===== src/rtl/eth_rtt_meter.sv =====
// Round-trip-time meter for test frames arriving from eth_axis_rx.
// Packet-index sequence checking is built only when RTT_SEQ_CHECK_EN is defined.
//
//   state  | meaning
//   -------+-------------------------------------------------------------
//   IDLE   | waiting for a header, s_eth_hdr_ready high
//   RECV   | consuming a matching test frame, checking pattern and length
//   DROP   | draining a frame that is not ours
//   REPORT | one cycle with updated statistics, rtt_valid high if good
module eth_rtt_meter #(
   parameter int          DATA_LENGTH = 256,
   parameter logic [15:0] ETH_TYPE    = 16'h88B6
) (
   input  logic        clk,
   input  logic        rst_n,
   input  logic [47:0] local_mac,
   input  logic [15:0] timestamp,
   input  logic        s_eth_hdr_valid,
   output logic        s_eth_hdr_ready,
   input  logic [47:0] s_eth_dest_mac,
   input  logic [47:0] s_eth_src_mac,
   input  logic [15:0] s_eth_type,
   input  logic [7:0]  s_eth_payload_axis_tdata,
   input  logic        s_eth_payload_axis_tvalid,
   output logic        s_eth_payload_axis_tready,
   input  logic        s_eth_payload_axis_tlast,
   input  logic        s_eth_payload_axis_tuser,
   output logic        rtt_valid,
   output logic [15:0] rtt_last,
   output logic [15:0] rtt_min,
   output logic [15:0] rtt_max,
   output logic [15:0] frame_count,
   output logic [15:0] err_count,
   output logic [15:0] seq_err_count,
   output logic        busy
);

   localparam logic [31:0] DLEN     = 32'(DATA_LENGTH);
   localparam logic [15:0] LAST_IDX = 16'(DATA_LENGTH - 1);

   typedef enum logic [1:0] {IDLE, RECV, DROP, REPORT} state_t;

   state_t      state;
   logic [15:0] byte_cnt;
   logic [15:0] idx_q;
   logic [15:0] ts_q;
   logic        bad_q;

   logic        hdr_fire;
   logic        hdr_match;
   logic        beat;
   logic        last_beat;
   logic        beat_err;
   logic        frame_bad;
   logic        len_err;
   logic        has_hdr;
   logic [7:0]  pat_byte;
   logic [15:0] ts_full;
   logic [15:0] rtt_new;
   logic        unused_bits;

   function automatic logic [15:0] sat_inc(input logic [15:0] v);
      return (v == 16'hFFFF) ? v : v + 16'd1;
   endfunction

   always_comb begin
      hdr_fire  = s_eth_hdr_valid & s_eth_hdr_ready;
      hdr_match = (s_eth_type == ETH_TYPE) && (s_eth_dest_mac == local_mac);
      beat      = s_eth_payload_axis_tvalid & s_eth_payload_axis_tready;
      last_beat = beat & s_eth_payload_axis_tlast;
      pat_byte  = byte_cnt[7:0] + idx_q[7:0];
      beat_err  = s_eth_payload_axis_tuser;
      if ({16'd0, byte_cnt} >= DLEN)
         beat_err = 1'b1;
      else if (byte_cnt >= 16'd4 && s_eth_payload_axis_tdata != pat_byte)
         beat_err = 1'b1;
      frame_bad = bad_q | beat_err;
      len_err   = (byte_cnt != LAST_IDX);
      has_hdr   = (byte_cnt >= 16'd3);
      // With a 4-byte payload the low timestamp byte arrives on the tlast beat itself.
      ts_full   = (byte_cnt == 16'd3) ? {ts_q[15:8], s_eth_payload_axis_tdata} : ts_q;
      rtt_new   = timestamp - ts_full;
   end

   assign unused_bits = ^{s_eth_src_mac, idx_q[15:8]};

   always_ff @(posedge clk or negedge rst_n) begin
      if (!rst_n) begin
         state                     <= IDLE;
         s_eth_hdr_ready           <= 1'b0;
         s_eth_payload_axis_tready <= 1'b0;
         busy                      <= 1'b0;
         byte_cnt                  <= 16'd0;
         idx_q                     <= 16'd0;
         ts_q                      <= 16'd0;
         bad_q                     <= 1'b0;
         rtt_valid                 <= 1'b0;
         rtt_last                  <= 16'd0;
         rtt_min                   <= 16'hFFFF;
         rtt_max                   <= 16'd0;
         frame_count               <= 16'd0;
         err_count                 <= 16'd0;
      end else begin
         rtt_valid <= 1'b0;
         case (state)
            IDLE: begin
               s_eth_hdr_ready <= 1'b1;
               if (hdr_fire) begin
                  s_eth_hdr_ready           <= 1'b0;
                  s_eth_payload_axis_tready <= 1'b1;
                  busy                      <= 1'b1;
                  byte_cnt                  <= 16'd0;
                  bad_q                     <= 1'b0;
                  state                     <= hdr_match ? RECV : DROP;
               end
            end
            RECV: begin
               if (beat) begin
                  case (byte_cnt)
                     16'd0:   idx_q[15:8] <= s_eth_payload_axis_tdata;
                     16'd1:   idx_q[7:0]  <= s_eth_payload_axis_tdata;
                     16'd2:   ts_q[15:8]  <= s_eth_payload_axis_tdata;
                     16'd3:   ts_q[7:0]   <= s_eth_payload_axis_tdata;
                     default: ;
                  endcase
                  byte_cnt <= sat_inc(byte_cnt);
                  bad_q    <= frame_bad;
               end
               // Statistics are committed on the tlast edge so they are visible in REPORT.
               if (last_beat) begin
                  s_eth_payload_axis_tready <= 1'b0;
                  state                     <= REPORT;
                  frame_count               <= sat_inc(frame_count);
                  if (frame_bad || len_err) begin
                     err_count <= sat_inc(err_count);
                  end else begin
                     rtt_valid <= 1'b1;
                     rtt_last  <= rtt_new;
                     if (rtt_new < rtt_min) rtt_min <= rtt_new;
                     if (rtt_new > rtt_max) rtt_max <= rtt_new;
                  end
               end
            end
            DROP: begin
               if (last_beat) begin
                  s_eth_payload_axis_tready <= 1'b0;
                  s_eth_hdr_ready           <= 1'b1;
                  busy                      <= 1'b0;
                  state                     <= IDLE;
               end
            end
            REPORT: begin
               s_eth_hdr_ready <= 1'b1;
               busy            <= 1'b0;
               state           <= IDLE;
            end
            default: state <= IDLE;
         endcase
      end
   end

`ifdef RTT_SEQ_CHECK_EN
   logic        seq_armed;
   logic [15:0] seq_expected;

   // Frames too short to carry an index leave the sequence state alone.
   always_ff @(posedge clk or negedge rst_n) begin
      if (!rst_n) begin
         seq_armed     <= 1'b0;
         seq_expected  <= 16'd0;
         seq_err_count <= 16'd0;
      end else if (state == RECV && last_beat && has_hdr) begin
         if (seq_armed && idx_q != seq_expected)
            seq_err_count <= sat_inc(seq_err_count);
         seq_expected <= idx_q + 16'd1;
         seq_armed    <= 1'b1;
      end
   end
`else
   logic unused_seq;
   assign unused_seq    = has_hdr;
   assign seq_err_count = 16'd0;
`endif

endmodule


===== config.mk =====
export PLATFORM = asap7
export DESIGN_NAME = eth_rtt_meter
export DESIGN_NICKNAME = d
export VERILOG_FILES = /design/src/rtl/eth_rtt_meter.sv
export SDC_FILE = /design/constraint.sdc
export NUM_CORES = 1
export LEC_CHECK = 0
export BUFFER_PORTS_ARGS = -buffer_cell BUFx2_ASAP7_75t_R
export CORE_MARGIN = 0.5
export CORE_UTILIZATION = 55
export CORNER = BC
export DETAILED_ROUTE_END_ITERATION = 10
export GPL_ROUTABILITY_DRIVEN = 0
export GPL_TIMING_DRIVEN = 0
export PLACE_DENSITY = 0.91
export SLEW_MARGIN = 5
export SYNTH_ARGS = -nofsm -noshare
export SYNTH_HDL_FRONTEND = slang
export SYNTH_SLANG_ARGS = --single-unit
export TNS_END_PERCENT = 100

===== constraint.sdc =====
# times in ps, capacitances in fF
create_clock -name clk -period 1185 [get_ports clk]
set_input_delay 177.75 -clock clk [delete_from_list [all_inputs] [get_ports clk]]
set_output_delay 177.75 -clock clk [all_outputs]
set_load 3 [all_outputs]

==> run summary <==
Die Ht: 17.1 µm
Fillers: 1,173
I/O Pins: 290
Critical Path Fanout Max: 10
Syn Inst Count: 1,055
Synth Register Bits: 127
Count of final max-slew check failures: 0
Final cell count without fillers: 1,567
Initial core utilization: 0.557
GRT Total Usage: 0.128
Vias: 11,215
Port Buffers: 219
Worst hold path class: flip-flop to flip-flop
Unrepaired setup endpoints after global routing: no
Final setup fails: 0
Cells after DPL: 1,535
Status: finished clean
Vias per std cell: 7.16
Cts bufs inserted: 17
Vias in the first global route: 10,564
Most common cell after layout, fill and taps aside: BUFx2
Most frequent cells in the layout: BUFx2, INVx1, DFFASRHQNx1, TIEHIx1, AO21x1
Seq/Total Area, Yosys: 0.338
Synth unique cells: 51
Top FF cell, synth: DFFASRHQNx1
Clock transition at the registers of the reported paths: 13 ps
Worst slew margin: 0.700
Crit path capture type: flip-flop
Row cnt: 59
DIE AREA: 292 µm²
Sink Count: 127
WL/cell: 1.97 µm
Max IR drop VDD: 1.57 mV
PwrDens: 3090 nW/µm²
Worst setup skew after layout: 3.86 ps
Drt first-iter violations: 240
Gr ovfl total: 0
Ys async rst share: 1.00
Crit path kind: flip-flop to flip-flop
Worst skew pair latency: 63 ps
ANT cells: 0
Final Hold Violating Endpoints: 0
TritonCTS clock tree: done
Chip Width: 17.1 µm
Synth Area per Inst: 0.135 µm²
Post-CTS Setup Bufs: 0
Final period demand of the worst path: 571 ps
First-pass GRT wire length: 4860 µm
Fmax: 1750 MHz
CP required: 1232 ps
Leak Pwr: 110 nW
Setup TNS: 0 ps
Fin crit share: 0.482
Largest net degree at the start of global routing: 54
Core ar.: 255 µm²
Maximum level of the CTS H-tree: 4
Nets: 1,632
CP arrival: 617 ps
Yosys Warn Count: 1
Clk buf depth: 2
DR pass1 iterations: 4
Share of cells above drive strength 1: 0.421
Worst Max-Slew Pin Slew: 96.1 ps
Hpwl dp: 2510 µm
CTS Hold Bufs: 0
Total wire length: 3080 µm
Final instance area: 174 µm²
Syn Std Cell Area: 142 µm²
Root Buffer: BUFx4
Synth-to-layout area growth: 22.1%
Resize count post-CTS: 0
Placed Area: 169 µm²
Final ANT Viol Nets: 0
Maxcap violations: 0
DRC errors left: 0
Setup crit start kind: flip-flop
synth_stat cells, types with 30 or more instances:
| master | n | area (µm²) |
|---|---|---|
| INVx1 | 165 | 7.22 |
| DFFASRHQNx1 | 127 | 48.1 |
| AO21x1 | 75 | 6.56 |
| XNOR2x2 | 66 | 10.6 |
| OR3x1 | 56 | 4.90 |
| OA21x2 | 55 | 5.61 |
| XOR2x2 | 51 | 8.18 |
| NOR2x1 | 42 | 3.67 |
| BUFx2 | 38 | 2.77 |
| OAI21x1 | 37 | 4.32 |
| AND2x2 | 34 | 2.97 |
| OR4x1 | 34 | 3.47 |
| AOI21x1 | 30 | 3.50 |
| OA211x2 | 30 | 3.50 |
metal layers:
metal | GRT usage | wire, µm
M6 | 0 | 0
M7 | 0 | 0
M4 | 0.0406 | 398
M2 | 0.278 | 950
M5 | 0.0316 | 137
M3 | 0.275 | 1590
critical path: stages, from the launching register on:
cell and delay (ps):
DFFASRHQNx1 60, AND4x2 38, AND3x1 22, BUFx3 21, NAND2x2 12, BUFx6f 19, OA21x2 21, FAx1 31
INVx1 13, OA211x2 29, OR3x1 20, AO32x1 29, OAI21x1 23, AO221x1 24, OR4x1 24, BUFx3 25
AO31x2 18, AO32x1 20, AO31x2 29, OAI21x1 27, BUFx6f 27, AOI21x1 10
layout make-up:
type / count / area [µm²] / share of cell area
sequential: 127 / 48.1 / 0.277
tie: 143 / 6.25 / 0.0360
buffer: 51 / 4.17 / 0.0240
clock buffer: 19 / 3.78 / 0.0217
clock inverter: 13 / 1.43 / 0.00822
inverter: 165 / 7.22 / 0.0415
timing repair buffer: 221 / 16.6 / 0.0956
tap: 118 / 3.44 / 0.0198
multi-input combinational: 710 / 82.8 / 0.476
sequential cells by signal, summed over array words and instances, names as in the netlist:
register,cells
ts_q,16
rtt_max,16
state,2
err_count,16
byte_cnt,16
s_eth_payload_axis_tready,1
busy,1
bad_q,1
rtt_valid,1
rtt_last,16
s_eth_hdr_ready,1
idx_q,8
frame_count,16
rtt_min,16
cells by family after synthesis:
| kind of cell | Yosys count | share of synthesized area |
|---|---|---|
| AO/OA/AOI/OAI | 290 | 0.234 |
| AND/OR/NAND/NOR | 271 | 0.180 |
| buffers and inverters | 216 | 0.0800 |
| flip-flops | 127 | 0.338 |
| XOR/XNOR | 126 | 0.143 |
| adder cells (fa/ha/maj) | 23 | 0.0243 |
| other | 2 | 0.000614 |
final timing paths:
kind	slack [ps]	cells past startpoint	end	start
worst min register to register	41	1	err_count[15]	err_count[15]
worst max-delay path	614	21	rtt_max[10]	byte_cnt[4]
worst max register to register	614	21	rtt_max[10]	byte_cnt[4]
min in group asynchronous	120	1	rtt_last[2]	rst_n
max in group asynchronous	985	2	rtt_min[13]	rst_n
worst min-delay path	41	1	err_count[15]	err_count[15]
power breakdown:
group	internal [mW]	total (mW)	leakage (nW)	switching, mW
Combinational	0.0988	0.204	91.0	0.105
Clock	0.0964	0.173	4.53	0.0764
Sequential	0.139	0.160	14.7	0.0202
stage by stage:
stage	power, mW	hold WS, ps	util	worst slack, ps
final	0.537	40.6	0.680	614
after global placement	0.360	39.5	0.657	574
after CTS	0.535	40.7	0.680	621
after floorplan	0.325	37.7	-	624
after global routing	0.551	42.2	0.680	600
after detailed placement	0.364	40.4	0.660	571
(Power assumes the default switching activity.)
